$ cat src/rtl/capture_ctrl.sv
// capture_ctrl: sequences decimated sample writes into the five-channel RAM
// queue of the logic analyzer. Tracks pre-trigger fill (armed), counts
// post-trigger samples up to the clamped trigger position and signals
// completion to the config block.
//
// Optional build macro CAPTURE_TRIG_ADDR_EN adds the trig_addr output, which
// records the queue address of the first post-trigger sample so the host can
// locate the trigger point inside the dump.
module capture_ctrl #(
    parameter int ENTRIES = 384,
    parameter int LOG2    = 9
) (
    input  logic            clk,
    input  logic            rst_n,
    input  logic            wrt_smpl,
    input  logic            run,
    input  logic            capture_done,
    input  logic            triggered,
    input  logic [LOG2-1:0] trig_pos,
    output logic            we,
    output logic [LOG2-1:0] waddr,
    output logic            armed,
    output logic            set_capture_done
`ifdef CAPTURE_TRIG_ADDR_EN
    ,
    output logic [LOG2-1:0] trig_addr
`endif
);

    typedef enum logic [1:0] {
        IDLE = 2'd0,
        RUN  = 2'd1,
        DONE = 2'd2
    } state_t;

    // ENTRIES in the widened (no-overflow) width and the last valid address
    localparam logic [LOG2:0]   C_ENTRIES = (LOG2+1)'(ENTRIES);
    localparam logic [LOG2-1:0] C_LAST    = LOG2'(ENTRIES - 1);

    state_t          r_state;
    logic [LOG2-1:0] r_waddr;
    logic [LOG2:0]   r_smpl_cnt;   // saturates at ENTRIES, needs one extra bit
    logic [LOG2-1:0] r_trig_cnt;   // never exceeds tp <= ENTRIES-1
    logic            r_armed;
`ifdef CAPTURE_TRIG_ADDR_EN
    logic [LOG2-1:0] r_trig_addr;
`endif

    logic [LOG2-1:0] w_tp;
    logic [LOG2:0]   w_arm_sum;
    logic            w_in_run;
    logic            w_complete;
    logic            w_write;
    logic [LOG2-1:0] w_waddr_inc;

    // Clamp trigger position so the post-trigger count can always be reached
    always_comb begin
        if ({1'b0, trig_pos} >= C_ENTRIES) begin
            w_tp = C_LAST;
        end else begin
            w_tp = trig_pos;
        end
    end

    // Decode the RUN-state priorities: run drop, then completion, then write
    always_comb begin
        w_arm_sum   = r_smpl_cnt + {1'b0, w_tp};
        w_in_run    = (r_state == RUN) && run;
        w_complete  = w_in_run && triggered && (r_trig_cnt == w_tp);
        w_write     = w_in_run && !w_complete && wrt_smpl;
        w_waddr_inc = (r_waddr == C_LAST) ? '0 : r_waddr + 1'b1;
    end

    // Control state, address pointer, counters and armed flag
    always_ff @(posedge clk or negedge rst_n) begin
        if (!rst_n) begin
            r_state    <= IDLE;
            r_waddr    <= '0;
            r_smpl_cnt <= '0;
            r_trig_cnt <= '0;
            r_armed    <= 1'b0;
        end else begin
            case (r_state)
                IDLE: begin
                    if (run && !capture_done) begin
                        r_state    <= RUN;
                        r_waddr    <= '0;
                        r_smpl_cnt <= '0;
                        r_trig_cnt <= '0;
                        r_armed    <= 1'b0;
                    end
                end
                RUN: begin
                    if (!run) begin
                        r_state <= IDLE;
                        r_armed <= 1'b0;
                    end else if (w_complete) begin
                        r_state <= DONE;
                        r_armed <= 1'b0;
                    end else begin
                        // armed is sticky once enough pre-trigger history exists
                        if (w_arm_sum >= C_ENTRIES) begin
                            r_armed <= 1'b1;
                        end
                        if (wrt_smpl) begin
                            r_waddr <= w_waddr_inc;
                            if (r_smpl_cnt != C_ENTRIES) begin
                                r_smpl_cnt <= r_smpl_cnt + 1'b1;
                            end
                            if (triggered) begin
                                r_trig_cnt <= r_trig_cnt + 1'b1;
                            end
                        end
                    end
                end
                DONE: begin
                    // Everything holds so the host dumps a stable buffer
                    if (!capture_done) begin
                        r_state <= IDLE;
                    end
                end
                default: begin
                    r_state <= IDLE;
                end
            endcase
        end
    end

`ifdef CAPTURE_TRIG_ADDR_EN
    // Remember where the first post-trigger sample lands in the queue
    always_ff @(posedge clk or negedge rst_n) begin
        if (!rst_n) begin
            r_trig_addr <= '0;
        end else if (r_state == IDLE && run && !capture_done) begin
            r_trig_addr <= '0;
        end else if (w_in_run && triggered && (r_trig_cnt == '0)) begin
            // waddr only moves together with trig_cnt once triggered, so
            // re-latching while trig_cnt is still zero stores the same value
            r_trig_addr <= r_waddr;
        end
    end

    assign trig_addr = r_trig_addr;
`endif

    assign we               = w_write;
    assign set_capture_done = w_complete;
    assign waddr            = r_waddr;
    assign armed            = r_armed;

endmodule

$ cat config.mk
export PLATFORM = ihp-sg13g2
export DESIGN_NAME = capture_ctrl
export DESIGN_NICKNAME = d
export VERILOG_FILES = /design/src/rtl/capture_ctrl.sv
export SDC_FILE = /design/constraint.sdc
export NUM_CORES = 1
export LEC_CHECK = 0
export BUFFER_PORTS_ARGS = -buffer_cell sg13g2_buf_2
export CORE_MARGIN = 22
export CORE_UTILIZATION = 50
export CTS_CLUSTER_SIZE = 8
export DETAILED_ROUTE_END_ITERATION = 10
export PLACE_DENSITY_LB_ADDON = 0.1
export SYNTH_ARGS = -nofsm -noshare
export SYNTH_HDL_FRONTEND = slang
export SYNTH_SLANG_ARGS = --single-unit
$ cat constraint.sdc
create_clock -name clk -period 1.85 [get_ports clk]
set_input_delay 0.185 -clock clk [delete_from_list [all_inputs] [get_ports clk]]
set_output_delay 0.185 -clock clk [all_outputs]
set_load 0.03 [all_outputs]
==> metrics, run 1 <==
outcome=complete, no violations; area grow syn2layout=9.31%; Iter 0 DRT Violations=124; Mapped Nets=329; flop-to-flop setup slack=0.22 ns; Post-Syn Area=4150 sq um; CP required=1.66 ns; Synth cell types=26; Yosys top cell by area=dfrbpq_1; hold path cells=3; count leader, synth=o21ai_1; IO Port Bufs=26; hold_buf cts=0; Inserted Clock Buffers=9; Num Clock Sinks=31; Post-Syn Instances=314; core area=7890 sq um; CP Capture Type=output port; Metal3 wire length=3.89 mm; synthesized flop and latch total=31; IO Count=27; maximum vdd ir drop=0.00840 V; minimum clock period=1.73 ns; first-pass GRT wire length=13.3 mm; # Taps=0; DR DRC count=0; commonest cells in the netlist=o21ai_1 (67), dfrbpq_1 (31), nor2_1 (30), nand2_1 (26), a21oi_1 (21); post-route ant nets=0; Final Wtd Congestion=0.490; dominant synthesized flop cell=dfrbpq_1; clk buf depth=2; DR WL/cell=23.4 microns; H-tree depth reported by CTS=3; fmax=577 MHz; fraction of layout cells with a size suffix above 1=0.117; WL Metal2=4.23 mm; critical path class=flop to output port; warnings from Yosys=1; top layer used by detailed routing=Metal4; CTS tree=done; DR vias=2290; crit path DAT=1.55 ns; initial antenna violation count=0; CTS root buffer=buf_4; relative slew slack=0.901; final setup violation count=0; GRT Util Overall=0.0653; RSZ-0062 raised after global routing=false; grt ovf=0; syn avg cell area=13.2 sq um; CTS clk-pin slew, worst paths=0.04 ns; Final Skew=0.00604 ns; # fillers=471; R2R depth=9; Worst Max-Slew Pin Slew=0.247 ns; nets=375; synth top area cells=dfrbpq_1 (37%), o21ai_1 (15%), nor2_1 (5.2%); die area=18300 sq um; Die H=135 microns; total wire length=8.40 mm; min-delay src=capture_done; Tightest Hold Check Type=input port to flop; top cell type's share of synthesized area=0.366; Hold EP=r_state[1]$_DFFE_PN0P_; Final TNS setup=0 ns; Die W=135 microns; RR Startpoint=r_smpl_cnt[3]$_DFFE_PN0P_; Via density=6.38; Initial Util=0.526; vias in the first global route=2190; Metal4 wire length=271 microns; First-pass DRT Iterations=4; largest net degree at the start of global routing=9; Total Power=1.76 mW; period utilisation layout=0.937; Hold Fails Final Rpt=0; Final HPWL DP=6.39 mm; max-cap violations=0; Crit Path Max Fanout=8; Clock Latency Late Sink=0.22 ns; max-fanout violation count=0; sequential element share of the synthesized area=0.366; # rows=23; Ant. Diodes=0; FF-to-FF End=armed$_DFFE_PN0P_; power density over the cells=387 nW/um^2; leakage=225 nW; Worst Setup Start Kind=flop; Max Slew Vio Count=0
layout make-up:
| class | instances | area (sq um) | share of cell area |
|---|---|---|---|
| multi-input combinational | 248 | 2320 | 0.511 |
| sequential | 31 | 1520 | 0.335 |
| timing repair buffer | 54 | 475 | 0.105 |
| clock buffer | 9 | 131 | 0.0288 |
| inverter | 16 | 87.1 | 0.0192 |
| clock inverter | 1 | 5.44 | 0.00120 |
repair_timing:
item,4_1_cts,5_1_grt
endpoints found under the setup margin,0,1
setup buffers,0,0
gates resized for setup,0,3
critical path, cell delays in order (launching register included):
cell and delay, ns:
dfrbpq_2 0.23, nand3b_1 0.10, o21ai_1 0.06, a22oi_1 0.12, nor3_1 0.13, and4_2 0.23
nor3_1 0.06, and2_1 0.13, buf_2 0.14, buf_2 0.13
cell usage in the layout (no fill, tap or decap):
cell type and n:
and2_1 11, and4_2 1, nand3_1 20, nor2_1 30, a221oi_1 3, nand4_1 3
xnor2_1 4, buf_8 2, a21o_1 14, buf_4 9, dfrbpq_2 2, nand3b_1 7
nand2b_1 6, a21oi_1 21, or2_1 5, dfrbpq_1 29, xor2_1 1, o21ai_1 67
nor2b_1 5, nand2_1 26, nor3_1 11, buf_2 28, buf_1 24, and3_1 3
inv_1 17, or4_1 2, a22oi_1 8
flip-flops by register name, summed over array words and instances (netlist names):
| signal | count |
|---|---|
| r_smpl_cnt | 10 |
| r_trig_cnt | 9 |
| waddr | 9 |
| r_state | 2 |
| armed | 1 |
metal layers:
layer / vias to the layer above / GRT usage
Metal5: - / 0
Metal1: 1221 / -
Metal4: 0 / 0.000788
Metal3: 40 / 0.104
Metal2: 1029 / 0.163
report_power, final:
group / internal [mW] / switching (mW) / total [mW]
Clock: 0.179 / 0.161 / 0.340
Sequential: 0.997 / 0.0638 / 1.06
Combinational: 0.141 / 0.217 / 0.358
per-stage QoR:
stage          area (sq um)  hold WS (ns)  utilization  setup WS [ns]  cells
3_3_place_gp           4400         0.297        0.557          0.126    349
4_1_cts                4530         0.147        0.575         0.0445    359
3_5_place_dp           4400         0.304        0.557          0.106    349
6_report               4540         0.166        0.575          0.117    359
5_1_grt                4540         0.146        0.575        0.00110    359
2_1_floorplan          4150         0.282            -          0.380    314
cells by family after synthesis:
family          Yosys count  synth area share
simple gates            130             0.274
compound gates          113             0.267
buf+inv                  35            0.0765
flops                    31             0.366
xor+xnor                  5            0.0175
how the worst max path moves through the flow:
stage                                    startpoint                         to  slack, ns  depth (start not counted)
after global routing      r_trig_cnt[4]$_DFFE_PN0P_                         we      0.001                          9
after floorplan              r_state[0]$_DFFE_PN0P_       waddr[1]$_DFFE_PN0P_       0.38                          9
after CTS                 r_trig_cnt[7]$_DFFE_PN0P_                         we       0.04                          9
after detailed placement                trig_pos[8]  r_smpl_cnt[2]$_DFFE_PN0P_       0.11                         12
final                     r_trig_cnt[7]$_DFFE_PN0P_                         we       0.12                          9
after global placement                  trig_pos[8]  r_smpl_cnt[2]$_DFFE_PN0P_       0.13                         12
Power figures use the tool's default switching activity.
==> run 2, diff against run 1 <==
--- a/config.mk
+++ b/config.mk
@@ -8,6 +8,7 @@
 export BUFFER_PORTS_ARGS = -buffer_cell sg13g2_buf_2
 export CORE_MARGIN = 22
 export CORE_UTILIZATION = 50
+export CTS_BUF_LIST = sg13g2_buf_8
 export CTS_CLUSTER_SIZE = 8
 export DETAILED_ROUTE_END_ITERATION = 10
 export PLACE_DENSITY_LB_ADDON = 0.1
==> run 2 against run 1 <==
Worst hold slack better by 0.053 ns. Routed wire length decreased by 1.1%. Combinational power about the same. Power rose by 12%. Critical endpoint unchanged. Setup slack better by 0.029 ns. Sequential share of layout area decreased by 0.63 points.
==> metrics, run 2 (synthesis gave the netlist of run 1 again) <==
DR vias=2285 (was 2290); most frequent cells in the layout=o21ai_1 (67), dfrbpq_1 (31), nor2_1 (30) (was o21ai_1 (67), nor2_1 (30), dfrbpq_1 (29)); CTS clk-pin slew, worst paths=0.03 ns (was 0.04 ns); Ant. Diodes=0 (unchanged); CTS root buffer=buf_8 (was buf_4); post-route ant nets=0 (unchanged); Hold Fails Final Rpt=0 (unchanged); CTS tree=done (unchanged); IO Count=27 (unchanged); DR DRC count=0 (unchanged); Worst Max-Slew Pin Slew=0.241 ns (was 0.247 ns); Via density=6.36 (was 6.38); CP cell instances=nand3b_1 -> o21ai_1 -> a22oi_1 -> nor3_1 -> and4_1 -> nor3_1 -> and2_1 -> buf_2 -> buf_2 (was nand3b_1 -> o21ai_1 -> a22oi_1 -> nor3_1 -> and4_2 -> nor3_1 -> and2_1 -> buf_2 -> buf_2); largest net degree at the start of global routing=9 (unchanged); outcome=complete, no violations (unchanged); Initial Util=0.526 (unchanged); # fillers=467 (was 471); Worst Setup Start Kind=flop (unchanged); crit path DAT=1.52 ns (was 1.55 ns); Final TNS setup=0 ns (unchanged); fraction of layout cells with a size suffix above 1=0.109 (was 0.117); CP required=1.66 ns (about the same); max reg flops=10 (unchanged); Crit-path slowest cell=dfrbpq_1 (was dfrbpq_2); Die H=135 microns (unchanged); vias in the first global route=2170 (was 2190); Final Wtd Congestion=0.490 (unchanged); Inserted Clock Buffers=9 (unchanged); Final Skew=0.00271 ns (was 0.00604 ns); minimum clock period=1.70 ns (was 1.73 ns); area grow syn2layout=11.1% (was 9.31%); DR WL/cell=23.1 microns (was 23.4 microns); maximum vdd ir drop=0.00313 V (was 0.00840 V); worst setup margin=0.146 ns (was 0.117 ns); total wire length=8.31 mm (was 8.40 mm); Post-CTS Setup Bufs=0 (unchanged); Iter 0 DRT Violations=97 (was 124); hold_buf cts=0 (unchanged); Final Cell Area=4610 sq um (was 4540 sq um); RSZ-0062 raised after global routing=false (unchanged); die area=18300 sq um (unchanged); max-fanout violation count=0 (unchanged); nets=375 (unchanged); Crit Path Max Fanout=8 (unchanged); Num Clock Sinks=31 (unchanged); Biggest register=r_smpl_cnt (unchanged); # Taps=0 (unchanged); power density over the cells=426 nW/um^2 (was 387 nW/um^2); fmax=587 MHz (was 577 MHz); Crit path largest cell delay=0.26 ns (was 0.23 ns); Clock Latency Late Sink=0.17 ns (was 0.22 ns); period utilisation layout=0.921 (was 0.937); max-cap violations=0 (unchanged); pre-CTS setup slack=0.106 ns (unchanged); # rows=23 (unchanged); Final HPWL DP=6.39 mm (unchanged); First-pass DRT Iterations=4 (unchanged); leakage=222 nW (was 225 nW); H-tree depth reported by CTS=3 (unchanged); Max Slew Vio Count=0 (unchanged); initial antenna violation count=0 (unchanged); Post-Place Cell Area=4400 sq um (unchanged); first-pass GRT wire length=13.2 mm (was 13.3 mm); Die W=135 microns (unchanged); CP Capture Type=output port (unchanged); final setup violation count=0 (unchanged); GRT Util Overall=0.0644 (was 0.0653); clk buf depth=2 (unchanged); grt ovf=0 (unchanged); relative slew slack=0.904 (was 0.901); critical path class=flop to output port (unchanged); most common cell after layout, fill and taps aside=o21ai_1 (unchanged); WL Metal2=4.16 mm (was 4.23 mm); Metal4 wire length=316 microns (was 271 microns); CTS resizes=0 (unchanged); IO Port Bufs=26 (unchanged); core area=7890 sq um (unchanged); Tightest Hold Check Type=input port to flop (unchanged); Metal3 wire length=3.83 mm (was 3.89 mm)
-- run 2: cell types whose count changed in the layout (fill, tap and decap cells not counted) --
cell	previous run	this run
and4_1	0	1
and4_2	1	0
buf_8	2	11
buf_4	9	0
dfrbpq_1	29	31
dfrbpq_2	2	0
-- run 2: metal layers --
layer	global-route usage	vias up	share of wire
Metal1	-	1221	-
Metal5	0	-	0
Metal4	0.000788	0	0.038
Metal3	0.103	52	0.46
Metal2	0.162	1012	0.50
-- run 2: path summary, 6_finish.rpt --
kind	start	endpoint	slack (ns)	depth (start not counted)
min in group asynchronous	rst_n	r_trig_cnt[0]$_DFFE_PN0P_	0.26	1
setup reg to reg	r_smpl_cnt[2]$_DFFE_PN0P_	armed$_DFFE_PN0P_	0.21	9
hold reg to reg	waddr[3]$_DFFE_PN0P_	waddr[3]$_DFFE_PN0P_	0.31	1
setup / recovery	r_trig_cnt[7]$_DFFE_PN0P_	we	0.15	9
hold / removal	capture_done	r_state[1]$_DFFE_PN0P_	0.22	3
max in group asynchronous	rst_n	r_smpl_cnt[3]$_DFFE_PN0P_	1.10	3
-- run 2: through the flow --
step | util | hold slack (ns) | power [mW] | cells
floorplan | - | 0.282 | 1.30 | 314
global placement | 0.557 | 0.297 | 1.42 | 349
detailed placement | 0.557 | 0.304 | 1.42 | 349
CTS | 0.585 | 0.206 | 1.98 | 359
global route | 0.585 | 0.218 | 2.04 | 359
finish | 0.585 | 0.219 | 1.96 | 359
-- run 2: power breakdown --
part           switching (mW)  internal [mW]
registers              0.0636          0.998
logic                   0.216          0.141
clock network           0.188          0.357
total                   0.468           1.50
-- run 2: layout make-up --
| type | instances | area (sq um) | share of cell area |
|---|---|---|---|
| inverters | 16 | 87.1 | 0.0189 |
| clock inverters | 1 | 5.44 | 0.00118 |
| multi-input cells | 248 | 2320 | 0.502 |
| flip-flops and latches | 31 | 1520 | 0.329 |
| repair buffers | 54 | 475 | 0.103 |
| clock buffers | 9 | 212 | 0.0460 |
-- run 2: critical path, delay by kind of cell, from the launching register on --
family,cells,cell delay [ns]
simple gates,5,0.65
buf+inv,2,0.27
flops,1,0.26
compound gates,2,0.17
==> run 3, diff against run 2 <==
--- a/config.mk
+++ b/config.mk
@@ -12,6 +12,7 @@
 export CTS_CLUSTER_SIZE = 8
 export DETAILED_ROUTE_END_ITERATION = 10
 export PLACE_DENSITY_LB_ADDON = 0.1
+export RECOVER_POWER = 100
 export SYNTH_ARGS = -nofsm -noshare
 export SYNTH_HDL_FRONTEND = slang
 export SYNTH_SLANG_ARGS = --single-unit
==> run 3 against run 2 <==
Setup slack better by 0.0031 ns. First-iteration DRC count down 5.2%. Critical path type unchanged. Register-to-register slack barely moved. Routed wire length down 0.37%. Largest power group unchanged. Power down 0.65%.
==> metrics, run 3 (synthesis gave the netlist of run 1 again) <==
min-delay src=capture_done (unchanged); nets=375 (unchanged); CP delay by family, top=simple AND/OR/NAND/NOR gates (unchanged); area grow syn2layout=10.2% (was 11.1%); period utilisation layout=0.919 (was 0.921); first-pass GRT wire length=13.2 mm (unchanged); worst path bufs/invs=2 (unchanged); hold path cells=3 (unchanged); Ant. Diodes=0 (unchanged); IO Count=27 (unchanged); Final HPWL DP=6.39 mm (unchanged); Initial Util=0.526 (unchanged); DP Cell Count=349 (unchanged); die area=18300 sq um (unchanged); Worst Setup Start Kind=flop (unchanged); CTS root buffer=buf_8 (unchanged); DR vias=2289 (was 2285); CTS tree=done (unchanged); RR Startpoint=r_trig_cnt[7]$_DFFE_PN0P_ (was r_smpl_cnt[2]$_DFFE_PN0P_); Die H=135 microns (unchanged); Crit path largest cell delay=0.25 ns (was 0.26 ns); max-cap violations=0 (unchanged); GRT Util Overall=0.0644 (unchanged); hold_buf cts=0 (unchanged); Via density=6.38 (was 6.36); Final Skew=0.00252 ns (was 0.00271 ns); post-route ant nets=0 (unchanged); post-route insts no fill=359 (unchanged); pre-CTS setup slack=0.106 ns (unchanged); Crit-path slowest cell=dfrbpq_1 (unchanged); CTS clk-pin slew, worst paths=0.03 ns (about the same); leakage=222 nW (about the same); most frequent cells in the layout=o21ai_1 (67), buf_1 (38), dfrbpq_1 (31) (was o21ai_1 (67), dfrbpq_1 (31), nor2_1 (30)); Max Slew Vio Count=0 (unchanged); CP Capture Type=output port (unchanged); vias in the first global route=2170 (unchanged); final setup violation count=0 (unchanged); max-fanout violation count=0 (unchanged); First-pass DRT Iterations=4 (unchanged); outcome=complete, no violations (unchanged); fraction of layout cells with a size suffix above 1=0.0696 (was 0.109); core area=7890 sq um (unchanged); DR WL/cell=23.1 microns (about the same); initial antenna violation count=0 (unchanged); Hold EP=r_state[1]$_DFFE_PN0P_ (unchanged); Hold WS=0.219 ns (about the same); Final Util=0.580 (was 0.585); largest net degree at the start of global routing=9 (unchanged); Die W=135 microns (unchanged); Worst Max-Slew Pin Slew=0.249 ns (was 0.241 ns); Clock Latency Late Sink=0.16 ns (was 0.17 ns); Tightest Hold Check Type=input port to flop (unchanged); Num Clock Sinks=31 (unchanged); # Taps=0 (unchanged); H-tree depth reported by CTS=3 (unchanged); Inserted Clock Buffers=9 (unchanged); flop-to-flop setup slack=0.21 ns (about the same); crit path DAT=1.52 ns (about the same); power density over the cells=427 nW/um^2 (was 426 nW/um^2); CP cell instances=nand3b_1 -> o21ai_1 -> a22oi_1 -> nor3_1 -> and4_1 -> nor3_1 -> and2_1 -> buf_2 -> buf_2 (unchanged); fmax=588 MHz (was 587 MHz); Crit Path Max Fanout=8 (unchanged); worst setup margin=0.149 ns (was 0.146 ns); minimum clock period=1.70 ns (about the same); maximum vdd ir drop=0.00316 V (was 0.00313 V); R2R depth=10 (was 9); Final TNS setup=0 ns (unchanged); Iter 0 DRT Violations=92 (was 97); Hold Fails Final Rpt=0 (unchanged); relative slew slack=0.901 (was 0.904); Final Wtd Congestion=0.490 (unchanged); total wire length=8.28 mm (was 8.31 mm); # rows=23 (unchanged); RSZ-0062 raised after global routing=false (unchanged); CTS resizes=0 (unchanged); IO Port Bufs=26 (unchanged); most common cell after layout, fill and taps aside=o21ai_1 (unchanged); critical path class=flop to output port (unchanged); grt ovf=0 (unchanged); max reg flops=10 (unchanged); CP required=1.66 ns (about the same); FF-to-FF End=r_smpl_cnt[5]$_DFFE_PN0P_ (was armed$_DFFE_PN0P_); DR DRC count=0 (unchanged); Post-CTS Setup Bufs=0 (unchanged); Biggest register=r_smpl_cnt (unchanged); clk buf depth=2 (unchanged)
[run 3: changes by cell type in the layout (fill, tap and decap cells not counted)]
cell and delta:
buf_2 -13, buf_8 -1, buf_1 +14
[run 3: power by group]
group          switching, mW  total (mW)  internal [mW]
sequential            0.0625        1.06          0.998
combinational          0.215       0.346          0.131
clock                  0.187       0.545          0.357
total                  0.464        1.95           1.49
[run 3: worst max-delay path by stage]
| stage | slack (ns) | endpoint | from | depth (start not counted) |
|---|---|---|---|---|
| 2_1_floorplan | 0.38 | waddr[1]$_DFFE_PN0P_ | r_state[0]$_DFFE_PN0P_ | 9 |
| 3_3_place_gp | 0.13 | r_smpl_cnt[2]$_DFFE_PN0P_ | trig_pos[8] | 12 |
| 3_5_place_dp | 0.11 | r_smpl_cnt[2]$_DFFE_PN0P_ | trig_pos[8] | 12 |
| 4_1_cts | 0.12 | we | r_trig_cnt[7]$_DFFE_PN0P_ | 9 |
| 5_1_grt | 0.01 | we | r_trig_cnt[7]$_DFFE_PN0P_ | 9 |
| 6_report | 0.15 | we | r_trig_cnt[7]$_DFFE_PN0P_ | 9 |
[run 3: metrics by stage]
stage | cell area (sq um) | power, mW
floorplan | 4150 | 1.30
global placement | 4400 | 1.42
detailed placement | 4400 | 1.42
CTS | 4610 | 1.98
global route | 4570 | 2.03
finish | 4570 | 1.95
[run 3: tightest hold or removal path, cell delays in order]
cell      delay [ns]
buf_2           0.07
nand3b_1        0.04
nand2b_1        0.05
[run 3: final cells by class]
type | count | area (sq um)
clock inverter | 1 | 5.44
clock buffer | 9 | 212
inverter | 16 | 87.1
multi-input combinational | 248 | 2320
fill | 476 | 3310
sequential | 31 | 1520
timing repair buffer | 54 | 435
[run 3: per-layer routing]
layer | GRT usage | wire (microns) | share of wire
Metal3 | 0.103 | 3830 | 0.46
Metal4 | 0.000788 | 359 | 0.043
Metal5 | 0 | 0 | 0
Metal2 | 0.162 | 4090 | 0.49
